**config.mk**
```make
export PLATFORM = ihp-sg13g2
export DESIGN_NAME = vme_slave_responder_flat
export DESIGN_NICKNAME = d
export VERILOG_FILES = /design/src/rtl/vme_slave_if.sv /design/src/rtl/vme_slave_responder.sv /design/src/flat_wrapper.sv
export SDC_FILE = /design/constraint.sdc
export NUM_CORES = 1
export LEC_CHECK = 0
export ABC_AREA = 1
export BUFFER_PORTS_ARGS = -buffer_cell sg13g2_buf_2
export CORE_UTILIZATION = 55
export DETAILED_ROUTE_END_ITERATION = 6
export GPL_ROUTABILITY_DRIVEN = 1
export GPL_TIMING_DRIVEN = 0
export HOLD_SLACK_MARGIN = 0.1
export PLACE_DENSITY = 0.77
export RECOVER_POWER = 100
export REMOVE_ABC_BUFFERS = 1
export SLEW_MARGIN = 25
export SYNTH_ARGS = -nofsm -noshare
export SYNTH_HDL_FRONTEND = slang
export SYNTH_SLANG_ARGS = --single-unit
```
**constraint.sdc**
```tcl
create_clock -name clock -period 1.43 [get_ports clock]
set_clock_uncertainty 0.1 [all_clocks]
set_input_delay 0.2145 -clock clock [delete_from_list [all_inputs] [get_ports clock]]
set_output_delay 0.2145 -clock clock [all_outputs]
set_load 0.05 [all_outputs]
```
**src/rtl/vme_slave_if.sv**
```systemverilog
// VME slave-side bus bundle: VME cycle inputs, local 68030 arbitration, and RAM/buffer controls.
// All control signals are active low except vme_data_dir.
interface vme_slave_if;
    logic       vme_as;
    logic [1:0] vme_ds;
    logic       vme_lword;
    logic       vme_write;
    logic       vme_iack;
    logic [5:0] vme_address_mod;
    logic [3:0] vme_address_high;
    logic       vme_a1;
    logic       vme_dtack;
    logic       vme_berr;
    logic       cpu_as;
    logic       cpu_br;
    logic       cpu_bg;
    logic       cpu_bgack;
    logic [3:0] ram_ds;
    logic       ram_write;
    logic       vme_addr_in_oe;
    logic       vme_data_oe;
    logic       vme_data_dir;

    modport slave (
        input  vme_as, vme_ds, vme_lword, vme_write, vme_iack, vme_address_mod,
               vme_address_high, vme_a1, cpu_as, cpu_bg,
        output vme_dtack, vme_berr, cpu_br, cpu_bgack, ram_ds, ram_write,
               vme_addr_in_oe, vme_data_oe, vme_data_dir
    );

    modport master (
        output vme_as, vme_ds, vme_lword, vme_write, vme_iack, vme_address_mod,
               vme_address_high, vme_a1, cpu_as, cpu_bg,
        input  vme_dtack, vme_berr, cpu_br, cpu_bgack, ram_ds, ram_write,
               vme_addr_in_oe, vme_data_oe, vme_data_dir
    );
endinterface

```
**src/rtl/vme_slave_responder.sv**
```systemverilog
// VME A24 slave responder: decodes cycles into this card's window, borrows the local 68030 bus,
// strobes on-board RAM and answers with DTACK or BERR.
module vme_slave_responder #(
    parameter logic [3:0]  BASE_ADDR     = 4'h2,
    parameter int unsigned WAIT_STATES   = 2,
    parameter int unsigned GRANT_TIMEOUT = 64
) (
    input logic        clock,
    input logic        reset,
    vme_slave_if.slave bus
);
    localparam int unsigned CNT_MAX = (GRANT_TIMEOUT > WAIT_STATES) ? GRANT_TIMEOUT : WAIT_STATES;
    localparam int unsigned CNT_W   = $clog2(CNT_MAX + 1);

    typedef enum logic [2:0] {
        IDLE, REQUEST, WAIT_DS, ACCESS, ACK, RELEASE, ERROR, WAIT_AS_HIGH
    } state_t;

    state_t             state, state_next;
    logic [CNT_W-1:0]   cnt, cnt_next;
    logic [3:0]         lane_q, lane_next, lane_c;
    logic               wr_q, wr_next, legal_c, sel_c, abort_c, as_fall_c;
    logic               as_meta, as_s, as_d;
    logic [1:0]         ds_meta, ds_s;

    logic       dtack_q, berr_q, br_q, bgack_q, ram_write_q, addr_oe_q, data_oe_q, data_dir_q;
    logic [3:0] ram_ds_q;
    logic       dtack_next, berr_next, br_next, bgack_next, ram_write_next;
    logic       addr_oe_next, data_oe_next, data_dir_next;
    logic [3:0] ram_ds_next;

    // Synchronizers reset to "asserted" so a strobe already low at reset release never looks like a new edge.
    always_ff @(posedge clock or negedge reset) begin
        if (!reset) begin
            as_meta <= 1'b0;
            as_s    <= 1'b0;
            as_d    <= 1'b0;
            ds_meta <= 2'b00;
            ds_s    <= 2'b00;
        end else begin
            as_meta <= bus.vme_as;
            as_s    <= as_meta;
            as_d    <= as_s;
            ds_meta <= bus.vme_ds;
            ds_s    <= ds_meta;
        end
    end

    assign as_fall_c = as_d && !as_s;
    assign abort_c   = as_s && (ds_s == 2'b11);
    assign sel_c     = (bus.vme_address_high == BASE_ADDR) && bus.vme_iack &&
                       (bus.vme_address_mod inside {6'h39, 6'h3A, 6'h3D, 6'h3E});

    // Byte-lane map and legality from the synced strobes.
    always_comb begin
        lane_c  = 4'hF;
        legal_c = 1'b1;
        if (!bus.vme_lword) begin
            lane_c  = 4'h0;
            legal_c = !bus.vme_a1 && (ds_s == 2'b00);
        end else if (!bus.vme_a1) begin
            lane_c = {ds_s, 2'b11};
        end else begin
            lane_c = {2'b11, ds_s};
        end
    end

    always_comb begin
        state_next = state;
        cnt_next   = cnt;
        lane_next  = lane_q;
        wr_next    = wr_q;
        case (state)
            IDLE: begin
                cnt_next = '0;
                if (as_fall_c) state_next = sel_c ? REQUEST : WAIT_AS_HIGH;
            end
            REQUEST: begin
                if (abort_c) begin
                    state_next = IDLE;
                end else if (!bus.cpu_bg && bus.cpu_as) begin
                    state_next = WAIT_DS;
                    cnt_next   = '0;
                end else if (cnt == CNT_W'(GRANT_TIMEOUT - 1)) begin
                    state_next = ERROR;
                end else begin
                    cnt_next = cnt + CNT_W'(1);
                end
            end
            WAIT_DS: begin
                if (abort_c) begin
                    state_next = IDLE;
                end else if (ds_s != 2'b11) begin
                    if (legal_c) begin
                        state_next = ACCESS;
                        lane_next  = lane_c;
                        wr_next    = bus.vme_write;
                        cnt_next   = '0;
                    end else begin
                        state_next = ERROR;
                    end
                end
            end
            ACCESS: begin
                if (abort_c) begin
                    state_next = IDLE;
                end else if (cnt == CNT_W'(WAIT_STATES - 1)) begin
                    // Master already dropped DS: finish the access but never acknowledge it.
                    state_next = (ds_s == 2'b11) ? RELEASE : ACK;
                end else begin
                    cnt_next = cnt + CNT_W'(1);
                end
            end
            ACK: begin
                if (abort_c)              state_next = IDLE;
                else if (ds_s == 2'b11)   state_next = RELEASE;
            end
            RELEASE:      state_next = WAIT_AS_HIGH;
            ERROR:        if (ds_s == 2'b11) state_next = WAIT_AS_HIGH;
            WAIT_AS_HIGH: if (as_s) state_next = IDLE;
            default:      state_next = IDLE;
        endcase

        // Outputs are a registered function of the state being entered.
        dtack_next     = 1'b1;
        berr_next      = 1'b1;
        br_next        = 1'b1;
        bgack_next     = 1'b1;
        ram_ds_next    = 4'hF;
        ram_write_next = 1'b1;
        addr_oe_next   = 1'b1;
        data_oe_next   = 1'b1;
        data_dir_next  = 1'b1;
        case (state_next)
            REQUEST: br_next = 1'b0;
            WAIT_DS: begin
                bgack_next   = 1'b0;
                addr_oe_next = 1'b0;
            end
            ACCESS, ACK: begin
                bgack_next     = 1'b0;
                addr_oe_next   = 1'b0;
                data_oe_next   = 1'b0;
                data_dir_next  = !wr_next;
                ram_ds_next    = lane_next;
                ram_write_next = wr_next;
                dtack_next     = (state_next != ACK);
            end
            ERROR:   berr_next = 1'b0;
            default: ;
        endcase
    end

    always_ff @(posedge clock or negedge reset) begin
        if (!reset) begin
            state       <= IDLE;
            cnt         <= '0;
            lane_q      <= 4'hF;
            wr_q        <= 1'b1;
            dtack_q     <= 1'b1;
            berr_q      <= 1'b1;
            br_q        <= 1'b1;
            bgack_q     <= 1'b1;
            ram_ds_q    <= 4'hF;
            ram_write_q <= 1'b1;
            addr_oe_q   <= 1'b1;
            data_oe_q   <= 1'b1;
            data_dir_q  <= 1'b1;
        end else begin
            state       <= state_next;
            cnt         <= cnt_next;
            lane_q      <= lane_next;
            wr_q        <= wr_next;
            dtack_q     <= dtack_next;
            berr_q      <= berr_next;
            br_q        <= br_next;
            bgack_q     <= bgack_next;
            ram_ds_q    <= ram_ds_next;
            ram_write_q <= ram_write_next;
            addr_oe_q   <= addr_oe_next;
            data_oe_q   <= data_oe_next;
            data_dir_q  <= data_dir_next;
        end
    end

    assign bus.vme_dtack      = dtack_q;
    assign bus.vme_berr       = berr_q;
    assign bus.cpu_br         = br_q;
    assign bus.cpu_bgack      = bgack_q;
    assign bus.ram_ds         = ram_ds_q;
    assign bus.ram_write      = ram_write_q;
    assign bus.vme_addr_in_oe = addr_oe_q;
    assign bus.vme_data_oe    = data_oe_q;
    assign bus.vme_data_dir   = data_dir_q;
endmodule

```
**src/flat_wrapper.sv**
```systemverilog
// flat-port wrapper written by rule: the top's interface ports become plain ports
module vme_slave_responder_flat 
#(
    parameter logic [3:0]  BASE_ADDR     = 4'h2,
    parameter int unsigned WAIT_STATES   = 2,
    parameter int unsigned GRANT_TIMEOUT = 64
)
  (clock, reset, bus_vme_as, bus_vme_ds, bus_vme_lword, bus_vme_write, bus_vme_iack, bus_vme_address_mod, bus_vme_address_high, bus_vme_a1, bus_cpu_as, bus_cpu_bg, bus_vme_dtack, bus_vme_berr, bus_cpu_br, bus_cpu_bgack, bus_ram_ds, bus_ram_write, bus_vme_addr_in_oe, bus_vme_data_oe, bus_vme_data_dir);
  vme_slave_if bus_i ();
  input logic clock;
  input logic reset;
  input wire logic [$bits(bus_i.vme_as)-1:0] bus_vme_as;
  input wire logic [$bits(bus_i.vme_ds)-1:0] bus_vme_ds;
  input wire logic [$bits(bus_i.vme_lword)-1:0] bus_vme_lword;
  input wire logic [$bits(bus_i.vme_write)-1:0] bus_vme_write;
  input wire logic [$bits(bus_i.vme_iack)-1:0] bus_vme_iack;
  input wire logic [$bits(bus_i.vme_address_mod)-1:0] bus_vme_address_mod;
  input wire logic [$bits(bus_i.vme_address_high)-1:0] bus_vme_address_high;
  input wire logic [$bits(bus_i.vme_a1)-1:0] bus_vme_a1;
  input wire logic [$bits(bus_i.cpu_as)-1:0] bus_cpu_as;
  input wire logic [$bits(bus_i.cpu_bg)-1:0] bus_cpu_bg;
  output wire logic [$bits(bus_i.vme_dtack)-1:0] bus_vme_dtack;
  output wire logic [$bits(bus_i.vme_berr)-1:0] bus_vme_berr;
  output wire logic [$bits(bus_i.cpu_br)-1:0] bus_cpu_br;
  output wire logic [$bits(bus_i.cpu_bgack)-1:0] bus_cpu_bgack;
  output wire logic [$bits(bus_i.ram_ds)-1:0] bus_ram_ds;
  output wire logic [$bits(bus_i.ram_write)-1:0] bus_ram_write;
  output wire logic [$bits(bus_i.vme_addr_in_oe)-1:0] bus_vme_addr_in_oe;
  output wire logic [$bits(bus_i.vme_data_oe)-1:0] bus_vme_data_oe;
  output wire logic [$bits(bus_i.vme_data_dir)-1:0] bus_vme_data_dir;
  assign bus_i.vme_as = bus_vme_as;
  assign bus_i.vme_ds = bus_vme_ds;
  assign bus_i.vme_lword = bus_vme_lword;
  assign bus_i.vme_write = bus_vme_write;
  assign bus_i.vme_iack = bus_vme_iack;
  assign bus_i.vme_address_mod = bus_vme_address_mod;
  assign bus_i.vme_address_high = bus_vme_address_high;
  assign bus_i.vme_a1 = bus_vme_a1;
  assign bus_i.cpu_as = bus_cpu_as;
  assign bus_i.cpu_bg = bus_cpu_bg;
  assign bus_vme_dtack = bus_i.vme_dtack;
  assign bus_vme_berr = bus_i.vme_berr;
  assign bus_cpu_br = bus_i.cpu_br;
  assign bus_cpu_bgack = bus_i.cpu_bgack;
  assign bus_ram_ds = bus_i.ram_ds;
  assign bus_ram_write = bus_i.ram_write;
  assign bus_vme_addr_in_oe = bus_i.vme_addr_in_oe;
  assign bus_vme_data_oe = bus_i.vme_data_oe;
  assign bus_vme_data_dir = bus_i.vme_data_dir;
  vme_slave_responder #(.BASE_ADDR(BASE_ADDR), .WAIT_STATES(WAIT_STATES), .GRANT_TIMEOUT(GRANT_TIMEOUT)) u_core (.clock(clock), .reset(reset), .bus(bus_i));
endmodule
```
**ihp-sg13g2_excerpts/config.mk**
```make
# From ihp-sg13g2/config.mk (excerpt)
# A value set with ?= is a default, which the design's own settings replace.
export DONT_USE_CELLS += \
sg13g2_lgcp_1 \
sg13g2_sighold \
sg13g2_slgcp_1 \
sg13g2_dfrbp_2
export MIN_ROUTING_LAYER    ?= Metal2
export MAX_ROUTING_LAYER    ?= Metal5
```
**ihp-sg13g2_excerpts/tech.lef**
```lef
# From ihp-sg13g2/lef/sg13g2_tech.lef (excerpt)
LAYER Metal1
  TYPE ROUTING ;
  DIRECTION HORIZONTAL ;
  PITCH 0.42 ;
  WIDTH 0.16 ;
END Metal1
LAYER Metal2
  TYPE ROUTING ;
  DIRECTION VERTICAL ;
  PITCH 0.48 ;
  WIDTH 0.20 ;
END Metal2
LAYER Metal3
  TYPE ROUTING ;
  DIRECTION HORIZONTAL ;
  PITCH 0.42 ;
  WIDTH 0.20 ;
END Metal3
LAYER Metal4
  TYPE ROUTING ;
  DIRECTION VERTICAL ;
  PITCH 0.48 ;
  WIDTH 0.20 ;
END Metal4
LAYER Metal5
  TYPE ROUTING ;
  DIRECTION HORIZONTAL ;
  PITCH 0.42 ;
  WIDTH 0.20 ;
END Metal5
# From ihp-sg13g2/lef/sg13g2_stdcell.lef (excerpt)
SITE CoreSite
  CLASS CORE ;
  SIZE 0.48 BY 3.78 ;
END CoreSite
```
**ihp-sg13g2_excerpts/setRC.tcl**
```tcl
# From ihp-sg13g2/setRC.tcl (excerpt)
# Resistance in kohm and capacitance in pF, per um of wire. Final timing uses extracted values instead.
set_layer_rc -layer Metal2 -resistance 2.53519E-03 -capacitance 1.69121E-04
set_layer_rc -layer Metal3 -resistance 1.54329E-03 -capacitance 1.82832E-04
set_layer_rc -layer Metal4 -resistance 6.31424E-04 -capacitance 1.66454E-04
set_layer_rc -layer Metal5 -resistance 6.84051E-04 -capacitance 8.57431E-05
set_wire_rc -signal -resistance 2.07259E-03 -capacitance 1.73072E-04
set_wire_rc -clock -resistance 2.48603E-03 -capacitance 1.44812E-04
```
**ihp-sg13g2_excerpts/cells.lib**
```liberty
/* Excerpt of the cell library that the flow read, with its values unchanged. It holds, for a
   selection of cell families, the type with the most instances after synthesis (run 1). Some cells
   of the worst setup path after layout (run 1) are included. Delay tables are given for some arcs
   of that path, cut to the rows and columns near its slews and loads. Everything else is left out.
   */
/* ihp-sg13g2/lib/sg13g2_stdcell_typ_1p20V_25C.lib */
library (sg13g2_stdcell_typ_1p20V_25C) {
  delay_model : table_lookup;
  capacitive_load_unit (1,pf);
  leakage_power_unit : "1pW";
  time_unit : "1ns";
  voltage_unit : "1V";
  input_threshold_pct_fall : 50;
  input_threshold_pct_rise : 50;
  nom_temperature : 25;
  nom_voltage : 1.2;
  output_threshold_pct_fall : 50;
  output_threshold_pct_rise : 50;
  slew_lower_threshold_pct_fall : 20;
  slew_lower_threshold_pct_rise : 20;
  slew_upper_threshold_pct_fall : 80;
  slew_upper_threshold_pct_rise : 80;
  operating_conditions (sg13g2_stdcell_typ_1p20V_25C) {
    process : 1;
    temperature : 25;
    voltage : 1.2;
  }
  lu_table_template (TIMING_DELAY_7x7ds1) {
    variable_1 : input_net_transition;
    variable_2 : total_output_net_capacitance;
  }
  cell (sg13g2_a21oi_1) {
    area : 9.072;
    pin (Y) {
      direction : "output";
      function : "!((A1*A2)+B1)";
      timing () {
        related_pin : "A1";
        timing_sense : negative_unate;
        timing_type : combinational;
        cell_fall (TIMING_DELAY_7x7ds1) {
          index_1 ("0.0186, 0.0966");
          index_2 ("0.001, 0.0234");
          values ( \
            "0.0394872, 0.134277", \
            "0.0686326, 0.176287" \
          );
        }
      }
    }
    pin (A1) {
      direction : "input";
      capacitance : 0.00301392;
    }
    pin (A2) {
      direction : "input";
      capacitance : 0.00304949;
    }
    pin (B1) {
      direction : "input";
      capacitance : 0.00287829;
    }
  }
  cell (sg13g2_dfrbpq_1) {
    area : 48.9888;
    cell_leakage_power : 510.516;
    pin (Q) {
      direction : "output";
      function : "IQ";
      timing () {
        related_pin : "CLK";
        timing_sense : non_unate;
        timing_type : rising_edge;
        cell_fall (TIMING_DELAY_7x7ds1) {
          index_1 ("0.0186, 0.0966, 0.174");
          index_2 ("0.0234, 0.039");
          values ( \
            "0.209118, 0.243731", \
            "0.246853, 0.281603", \
            "0.272107, 0.306819" \
          );
        }
      }
    }
    pin (CLK) {
      direction : "input";
      capacitance : 0.00276968;
    }
    pin (D) {
      direction : "input";
      capacitance : 0.00141962;
    }
    pin (RESET_B) {
      direction : "input";
      capacitance : 0.00508666;
    }
    ff (IQ,IQN) {
      clear : "RESET_B'";
      clocked_on : "CLK";
      next_state : "D";
    }
  }
  cell (sg13g2_inv_1) {
    area : 5.4432;
    cell_leakage_power : 63.0032;
    pin (Y) {
      direction : "output";
      function : "!(A)";
    }
    pin (A) {
      direction : "input";
      capacitance : 0.00286745;
    }
  }
  cell (sg13g2_nand2_1) {
    area : 7.2576;
    cell_leakage_power : 81.2456;
    pin (Y) {
      direction : "output";
      function : "!(A*B)";
    }
    pin (A) {
      direction : "input";
      capacitance : 0.00288593;
    }
    pin (B) {
      direction : "input";
      capacitance : 0.00297812;
    }
  }
  cell (sg13g2_nand4_1) {
    area : 10.8864;
    pin (Y) {
      direction : "output";
      function : "!(A*B*C*D)";
      timing () {
        related_pin : "C";
        timing_sense : negative_unate;
        timing_type : combinational;
        cell_fall (TIMING_DELAY_7x7ds1) {
          index_1 ("0.0186, 0.0966");
          index_2 ("0.001, 0.0234");
          values ( \
            "0.0791897, 0.257114", \
            "0.10484, 0.287102" \
          );
        }
      }
    }
    pin (A) {
      direction : "input";
      capacitance : 0.00287103;
    }
    pin (B) {
      direction : "input";
      capacitance : 0.00301034;
    }
    pin (C) {
      direction : "input";
      capacitance : 0.00302907;
    }
    pin (D) {
      direction : "input";
      capacitance : 0.00299934;
    }
  }
  cell (sg13g2_nor2_2) {
    area : 10.8864;
    pin (Y) {
      direction : "output";
      function : "!(A+B)";
      timing () {
        related_pin : "B";
        timing_sense : negative_unate;
        timing_type : combinational;
        cell_rise (TIMING_DELAY_7x7ds1) {
          index_1 ("0.0186, 0.0966");
          index_2 ("0.001, 0.0234");
          values ( \
            "0.0310609, 0.0993172", \
            "0.0515849, 0.133242" \
          );
        }
      }
    }
    pin (A) {
      direction : "input";
      capacitance : 0.00580332;
    }
    pin (B) {
      direction : "input";
      capacitance : 0.00560432;
    }
  }
}
```
Cells and area after synthesis (run 1), for the excerpt's cell types
{"lib_cell": "inv_1", "count": 41, "area_um2": 223.2}
{"lib_cell": "nand2_1", "count": 39, "area_um2": 283.0}
{"lib_cell": "dfrbpq_1", "count": 33, "area_um2": 1616.6}
{"lib_cell": "a21oi_1", "count": 17, "area_um2": 154.2}
{"lib_cell": "nand4_1", "count": 2, "area_um2": 21.8}
{"lib_cell": "nor2_2", "count": 1, "area_um2": 10.9}
{"lib_cell": "other types (14)", "count": 65, "area_um2": 614.9}
{"lib_cell": "all cells", "count": 198, "area_um2": 2924.7}

Cell delays on the worst setup path of the routed design (run 1)
With extracted wires. A load is pins plus wire; the timer also models wire resistance, so a delay can differ from the table's value at that load.
{"block": "layout_launch", "kind": "reg2reg", "launch_clock_arrival_ns": 0.2152}
{"lib_cell": "dfrbpq_1", "pins": "CLK to Q", "edges": "rise to fall", "wire_delay_in_ns": 0.0000, "input_transition_ns": 0.0370, "load_cap_pF": 0.0329, "cell_delay_ns": 0.2389, "out_arrival_ns": 0.4542}
{"lib_cell": "nor2_2", "pins": "A to Y", "edges": "fall to rise", "wire_delay_in_ns": 0.0004, "input_transition_ns": 0.1063, "load_cap_pF": 0.0131, "cell_delay_ns": 0.1051, "out_arrival_ns": 0.5597}
{"lib_cell": "nand2_1", "pins": "A to Y", "edges": "rise to fall", "wire_delay_in_ns": 0.0001, "input_transition_ns": 0.0761, "load_cap_pF": 0.0102, "cell_delay_ns": 0.0910, "out_arrival_ns": 0.6508}
{"lib_cell": "nor2_2", "pins": "B to Y", "edges": "fall to rise", "wire_delay_in_ns": 0.0001, "input_transition_ns": 0.0756, "load_cap_pF": 0.0136, "cell_delay_ns": 0.0899, "out_arrival_ns": 0.7408}
{"lib_cell": "nand4_1", "pins": "C to Y", "edges": "rise to fall", "wire_delay_in_ns": 0.0002, "input_transition_ns": 0.0791, "load_cap_pF": 0.0068, "cell_delay_ns": 0.1457, "out_arrival_ns": 0.8867}
{"lib_cell": "nand2_2", "pins": "A to Y", "edges": "fall to rise", "wire_delay_in_ns": 0.0000, "input_transition_ns": 0.1210, "load_cap_pF": 0.0178, "cell_delay_ns": 0.0777, "out_arrival_ns": 0.9644}
{"lib_cell": "a21oi_1", "pins": "A1 to Y", "edges": "rise to fall", "wire_delay_in_ns": 0.0002, "input_transition_ns": 0.0619, "load_cap_pF": 0.0076, "cell_delay_ns": 0.0855, "out_arrival_ns": 1.0501}
{"lib_cell": "nor2_2", "pins": "A to Y", "edges": "fall to rise", "wire_delay_in_ns": 0.0001, "input_transition_ns": 0.0717, "load_cap_pF": 0.0111, "cell_delay_ns": 0.0876, "out_arrival_ns": 1.1378}
{"lib_cell": "nand2_2", "pins": "A to Y", "edges": "rise to fall", "wire_delay_in_ns": 0.0002, "input_transition_ns": 0.0652, "load_cap_pF": 0.0092, "cell_delay_ns": 0.0606, "out_arrival_ns": 1.1985}
{"lib_cell": "buf_4", "pins": "A to X", "edges": "fall to fall", "wire_delay_in_ns": 0.0001, "input_transition_ns": 0.0460, "load_cap_pF": 0.0362, "cell_delay_ns": 0.0999, "out_arrival_ns": 1.2985}
{"lib_cell": "a21oi_1", "pins": "A1 to Y", "edges": "fall to rise", "wire_delay_in_ns": 0.0005, "input_transition_ns": 0.0416, "load_cap_pF": 0.0066, "cell_delay_ns": 0.0878, "out_arrival_ns": 1.3868}
{"block": "layout_path_end", "t_arrival_ns": 1.3869, "t_required_ns": 1.4211, "setup_slack_ns": 0.0342}

==> metrics.md, run 1 <==
| Metric | Value |
|---|---|
| First-pass GRT wire length | 7912 um |
| Top-area cell type share of the netlist area | 0.5528 |
| Top cells by count, synth | inv_1, nand2_1, dfrbpq_1 |
| Logic pwr share | 0.353 |
| Rel. slew slack | 0.9044 |
| ANT nets after route | 0 |
| Final core occ | 0.7634 |
| Drt first pass iters | 4 |
| Area after DPL | 3242 sq um |
| Post-Syn Area | 2925 sq um |
| Crit path launch type | flip-flop |
| Pint | 0.002281 W |
| Antenna violations before repair | 0 |
| CTS Root Cell | buf_4 |
| CTS tree | built |
| Antenna diodes | 0 |
| Grt Metal3 use | 0.09758 |
| Iter 0 DRT Violations | 180 |
| Synth Instances | 198 |
| Crit-path max FO | 8 |
| Critical Path AT | 1.39 ns |
| Wire per inst | 18.79 um |
| Rows | 18 |
| I/O Buffers | 31 |
| Fin nets | 299 |
| Max cap viols | 0 |
| Remaining Overflow, GRT | 0 |
| Syn-to-layout area delta | 28.72% |
| Critical R2R Launch | u_core.state[2] |
| CTS Buf Count | 9 |
| # IOs | 33 |
| Slew Viols, Final | 0 |
| WL final | 5317 um |
| Hold_ws | 0.09925 ns |
| Dominant cell type by area after synthesis | dfrbpq_1 |
| Metal2 global-route usage | 0.1707 |
| Post-DP HPWL | 3746 um |
| Die area | 11650 sq um |
| CTS clk-pin slew, worst paths | 0.04 ns |
| Reg power frac | 0.506 |
| CP Capture Type | flip-flop |
| Count of final setup violators | 0 |
| Hold Path Class | flip-flop to flip-flop |
| Largest net degree at the start of global routing | 9 |
| Worst skew pair latency | 0.22 ns |
| Yosys reg bits | 33 |
| Main flop type after synthesis | dfrbpq_1 |
| Final worst path period share | 0.9761 |
| Yosys cell types | 20 |
| GRT Overall Usage | 0.06485 |
| Maximum root-to-sink buffer count | 2 |
| Buffers plus inverters on the worst setup path | 1 |
| Post-detailed-route via-to-cell ratio | 5.216 |
| P_leak | 97.58 nW |
| Total Negative Setup Slacks | 0 ns |
| Power Total | 0.003342 W |
| Crit path cell chain | nor2_2, nand2_1, nor2_2, nand4_1, nand2_2, a21oi_1, nor2_2, nand2_2, buf_4, a21oi_1 |
| Via count | 1476 |
| Largest delay share family, worst path | simple AND/OR/NAND/NOR gates |
| Initial core utilization | 0.5931 |
| Final Wtd Congestion | 0.5400 |
| Max-fanout violation count | 0 |
| Slowest CP cell | dfrbpq_1 |
| H-tree levels | 3 |
| Synth area leaders | dfrbpq_1, nand2_1, inv_1 |
| Seq/Total Area, Yosys | 0.5528 |
| Crit path kind | flip-flop to flip-flop |
| Worst vdd ir | 9161 uV |
| CP Data Required Time | 1.42 ns |
| N_taps | 0 |
| Worst-Margin Slew | 0.2396 ns |
| Share of cells above drive strength 1 | 0.2367 |
| Count leader, synth | inv_1 |
| Metal4 Resource Use GR | 0 |
| Syn avg cell area | 14.77 sq um |
| Critical Path Start | u_core.state[2] |
| Die Y | 107.9 um |
| Switching Share | 0.3175 |
| Min Tclk post-route | 1.396 ns |
| Die Span X | 107.9 um |
| NetSw | 0.001061 W |
| Synth warnings | 1 |
| Delay of the slowest critical-path stage | 0.24 ns |
| Status | completed |
| CTS sink cnt | 33 |
| Post-route cell area | 3765 sq um |
| Max Clk Rate | 716.4 MHz |
| Critical path's most frequent cell | nor2_2 |
| Clock power frac | 0.140 |
| Core ar. | 4932 sq um |
| Min-delay src | u_core.ds_meta[1] |
| # DRC | 0 |
| Vias in the first global route | 1345 |
| PD cells | 887.6 nW/um^2 |
| Final hold vios | 0 |
| RSZ-0062 raised after global routing | true |
| Most Used Layer, Global Route | Metal2 |
## repair_timing
item,4_1_cts,5_1_grt
setup buffers,3,27
cloned,0,0
setup endpoints to repair,9,14
pin swaps,2,13
gates resized for setup,7,22
hold buffers,4,0
endpoints found under the hold margin,4,0
## kinds of logic after synthesis
family,synth area share
AND/OR/NAND/NOR,0.2593
buffers and inverters,0.08375
AO/OA/AOI/OAI,0.08928
flip-flops,0.5528
XOR/XNOR,0.01489
## worst reg2reg max path: cells and delay by family, from the launching register on
| kind | cells | stage delay (ns) |
|---|---|---|
| DFF | 1 | 0.24 |
| AOI/OAI and AO/OA | 2 | 0.18 |
| buffers and inverters | 1 | 0.10 |
| and+or+nand+nor | 7 | 0.67 |
## metal layers
layer / vias up / routed length (um)
Metal1: 800 / -
Metal2: 634 / 2924
Metal3: 42 / 2226
Metal4: 0 / 166
Metal5: - / 0
## final timing paths
| path | endpoint | slack, ns | depth (start not counted) |
|---|---|---|---|
| max | u_core.bus.ram_ds[1] | 0.03 | 10 |
| min | u_core.ds_s[1] | 0.1 | 0 |
| max reg2reg | u_core.bus.ram_ds[1] | 0.03 | 10 |
| min reg2reg | u_core.ds_s[1] | 0.1 | 0 |
| max in group asynchronous | u_core.bus.cpu_br | 0.40 | 4 |
| min in group asynchronous | u_core.as_s | 0.27 | 2 |
## final cells by class
type | instances | area (sq um)
Clock inverter | 7 | 38.10
Clock buffer | 9 | 130.6
Timing Repair Buffer | 70 | 586.1
Fill cell | 215 | 1167
Multi-Input combinational cell | 121 | 1139
Sequential cell | 33 | 1629
Inverter | 43 | 241.3
## cells in the final DEF (no fill, tap or decap), drive strengths merged, types with 4 or more instances in the layout
cell type	instances
nand2	44
inv	50
o21ai	7
nor2	16
dfrbpq	33
buf	75
a22oi	4
nor3	6
nor2b	5
nand2b	9
dlygate4sd3	4
a21oi	17
nand3	6
## registers in the layout (all words and copies together), names as in the netlist, 2 cells and up
signal,flops
u_core.cnt,7
u_core.ds_s,2
u_core.bus.ram_ds,4
u_core.lane_q,4
u_core.state,3
u_core.ds_meta,2
## power by group through the flow
| stage | logic (W) | registers, W | clock network (W) |
|---|---|---|---|
| after floorplan | 0.000741 | 0.00167 | 0 |
| after global placement | 0.000947 | 0.00168 | 0 |
| after detailed placement | 0.000999 | 0.00169 | 0 |
| after CTS | 0.00104 | 0.00168 | 0.000485 |
| after global routing | 0.00130 | 0.00171 | 0.000519 |
| final | 0.00118 | 0.00169 | 0.000468 |
## through the flow
step / setup slack [ns] / cells
6_report: 0.03417 / 283
3_3_place_gp: 0.01001 / 228
4_1_cts: 0.005733 / 257
2_1_floorplan: 0.1984 / 197
3_5_place_dp: -0.09614 / 234
5_1_grt: -0.07764 / 283
Power figures use the tool's default switching activity.
==> inputs of run 2 (changes only) <==
--- a/config.mk
+++ b/config.mk
@@ -7,12 +7,12 @@
 export LEC_CHECK = 0
 export ABC_AREA = 1
 export BUFFER_PORTS_ARGS = -buffer_cell sg13g2_buf_2
-export CORE_UTILIZATION = 55
+export CORE_UTILIZATION = 45
 export DETAILED_ROUTE_END_ITERATION = 6
 export GPL_ROUTABILITY_DRIVEN = 1
 export GPL_TIMING_DRIVEN = 0
 export HOLD_SLACK_MARGIN = 0.1
-export PLACE_DENSITY = 0.77
+export PLACE_DENSITY = 0.64
 export RECOVER_POWER = 100
 export REMOVE_ABC_BUFFERS = 1
 export SLEW_MARGIN = 25
==> run 2 against run 1 <==
Cell area down 1.6%. Critical endpoint is now u_core.bus.ram_ds[0]. Non-clock buffer count shrank 16. Combinational power hardly changed. Critical path depth up 2.
==> metrics.md, run 2 (synthesized netlist as in run 1, its figures left out) <==
| Metric | Value |
|---|---|
| WL Metal2 | 2861 um (was 2924 um) |
| Metal4 WL | 39 um (was 166 um) |
| Crit path launch type | flip-flop (unchanged) |
| Final hold vios | 0 (unchanged) |
| Most frequent cells in the layout | inv_1, nand2_1, buf_1, dfrbpq_1, buf_2 (was inv_1, buf_1, nand2_1) |
| N_taps | 0 (unchanged) |
| Final worst path period share | 0.9492 (was 0.9761) |
| Largest net degree at the start of global routing | 9 (unchanged) |
| Maximum root-to-sink buffer count | 2 (unchanged) |
| Post-detailed-route via-to-cell ratio | 5.082 (was 5.216) |
| Post-DP HPWL | 3584 um (was 3746 um) |
| CTS sink cnt | 33 (unchanged) |
| # DRC | 0 (unchanged) |
| Worst-Margin Slew | 0.2234 ns (was 0.2396 ns) |
| Rel. slew slack | 0.9109 (was 0.9044) |
| WL Metal3 | 2038 um (was 2226 um) |
| RSZ-0062 raised after global routing | true (unchanged) |
| Max reg flops | 7 (unchanged) |
| CTS clk-pin slew, worst paths | 0.04 ns (about the same) |
| Switching Share | 0.3137 (was 0.3175) |
| Iter 0 DRT Violations | 77 (was 180) |
| Die area | 13370 sq um (was 11650 sq um) |
| Register bank with the most flops | u_core.cnt (unchanged) |
| GRT Overall Usage | 0.05150 (was 0.06485) |
| I/O Buffers | 31 (unchanged) |
| Pre-CTS setup slack | -0.1306 ns (was -0.09614 ns) |
| Via count | 1357 (was 1476) |
| Min Tclk post-route | 1.357 ns (was 1.396 ns) |
| Final core occ | 0.6114 (was 0.7634) |
| Final Wtd Congestion | 0.4805 (was 0.5400) |
| H-tree levels | 3 (unchanged) |
| CP Data Required Time | 1.43 ns (was 1.42 ns) |
| NetSw | 0.001051 W (was 0.001061 W) |
| Worst vdd ir | 5531 uV (was 9161 uV) |
| CTS tree | built (unchanged) |
| Hold_ws | 0.09884 ns (was 0.09925 ns) |
| CP Capture Type | flip-flop (unchanged) |
| First-pass GRT wire length | 7646 um (was 7912 um) |
| Syn-to-layout area delta | 26.67% (was 28.72%) |
| Die Y | 115.6 um (was 107.9 um) |
| Power Total | 0.003350 W (was 0.003342 W) |
| Most common cell after layout, fill and taps aside | inv_1 |
| Wire per inst | 18.51 um (was 18.79 um) |
| Max-fanout violation count | 0 (unchanged) |
| Die Span X | 115.6 um (was 107.9 um) |
| Antenna diodes | 0 (unchanged) |
| Count of final setup violators | 0 (unchanged) |
| CTS Buf Count | 9 (unchanged) |
| Crit path kind | flip-flop to flip-flop (unchanged) |
| # IOs | 33 (unchanged) |
| P_leak | 167.4 nW (was 97.58 nW) |
| Critical Path AT | 1.36 ns (was 1.39 ns) |
| Fin nets | 283 (was 299) |
| Final worst slack | 0.07263 ns (was 0.03417 ns) |
| Remaining Overflow, GRT | 0 (unchanged) |
| Logic pwr share | 0.351 (was 0.353) |
| Max Clk Rate | 736.7 MHz (was 716.4 MHz) |
| Antenna violations before repair | 0 (unchanged) |
| Rows | 20 (was 18) |
| Hold Path Class | flip-flop to flip-flop (unchanged) |
| CTS Root Cell | buf_4 (unchanged) |
| Initial core utilization | 0.4826 (was 0.5931) |
| Max cap viols | 0 (unchanged) |
| Reg power frac | 0.506 (about the same) |
| ANT nets after route | 0 (unchanged) |
| Drt first pass iters | 4 (unchanged) |
| Layout fillers | 337 (was 215) |
| WL final | 4943 um (was 5317 um) |
| Worst skew pair latency | 0.22 ns (about the same) |
| Clock power frac | 0.143 (was 0.140) |
| Status | completed (unchanged) |
| Crit-path max FO | 8 (unchanged) |
| Vias in the first global route | 1288 (was 1345) |
| Pint | 0.002299 W (was 0.002281 W) |
| PD cells | 904.2 nW/um^2 (was 887.6 nW/um^2) |
| Core ar. | 6060 sq um (was 4932 sq um) |
| Share of cells above drive strength 1 | 0.2734 (was 0.2367) |
| Slew Viols, Final | 0 (unchanged) |
-- run 2: changes by cell type in the layout (fill, tap and decap cells not counted), sizes merged --
| cell | previous run | this run |
|---|---|---|
| dlygate4sd3 | 4 | 5 |
| buf | 75 | 58 |
-- run 2: final timing paths --
check / from / endpoint / slack [ns] / depth (start not counted)
setup / recovery: u_core.cnt[0] / u_core.bus.ram_ds[0] / 0.07 / 12
hold / removal: u_core.ds_meta[1] / u_core.ds_s[1] / 0.1 / 0
setup reg to reg: u_core.cnt[0] / u_core.bus.ram_ds[0] / 0.07 / 12
hold reg to reg: u_core.ds_meta[1] / u_core.ds_s[1] / 0.1 / 0
max in group asynchronous: reset / u_core.cnt[5] / 0.47 / 4
min in group asynchronous: reset / u_core.bus.ram_ds[3] / 0.21 / 2
-- run 2: final cells by class --
| cell class | count | area [sq um] | area share |
|---|---|---|---|
| flip-flops and latches | 33 | 1628 | 0.4393 |
| multi-input cells | 121 | 1159 | 0.3129 |
| inverters | 43 | 243.1 | 0.06562 |
| repair buffers | 54 | 506.2 | 0.1366 |
| clock buffers | 9 | 130.6 | 0.03526 |
| clock inverters | 7 | 38.10 | 0.01028 |
-- run 2: through the flow --
stage / TNS, ns / instances / cell area (sq um)
global placement: -0.5708 / 228 / 3199
global route: -0.1252 / 267 / 3705
finish: 0 / 267 / 3705
floorplan: 0 / 197 / 2918
CTS: 0 / 258 / 3547
detailed placement: -1.033 / 234 / 3242
-- run 2: repair_timing --
action,CTS,global route
hold buffers,5,0
pin swaps,1,12
endpoints found under the hold margin,5,0
setup buffers,3,9
gates resized for setup,8,26
setup endpoints to repair,9,13
-- run 2: worst max-delay path, stage by stage (launching register included) --
cell      delay, ns
dfrbpq_2       0.21
nand2_2        0.06
nor3_2         0.12
nand4_1        0.15
buf_1          0.11
nand2_2        0.03
nand2_2        0.05
nand2_2        0.04
nand2b_2       0.06
nor2_2         0.07
nand2_2        0.07
buf_8          0.10
a21oi_1        0.07
-- run 2: power groups by stage --
stage          clock (W)  sequential [W]  combinational, W
2_1_floorplan          0         0.00167          0.000741
3_5_place_dp           0         0.00169          0.000983
3_3_place_gp           0         0.00169          0.000968
6_report        0.000480         0.00169           0.00118
4_1_cts         0.000492         0.00169           0.00101
5_1_grt         0.000528         0.00171           0.00132
-- run 2: per-layer routing --
metal,share of wire,GRT usage
Metal3,0.41,0.07803
Metal5,0.00081,0
Metal4,0.0079,0
Metal2,0.58,0.1355
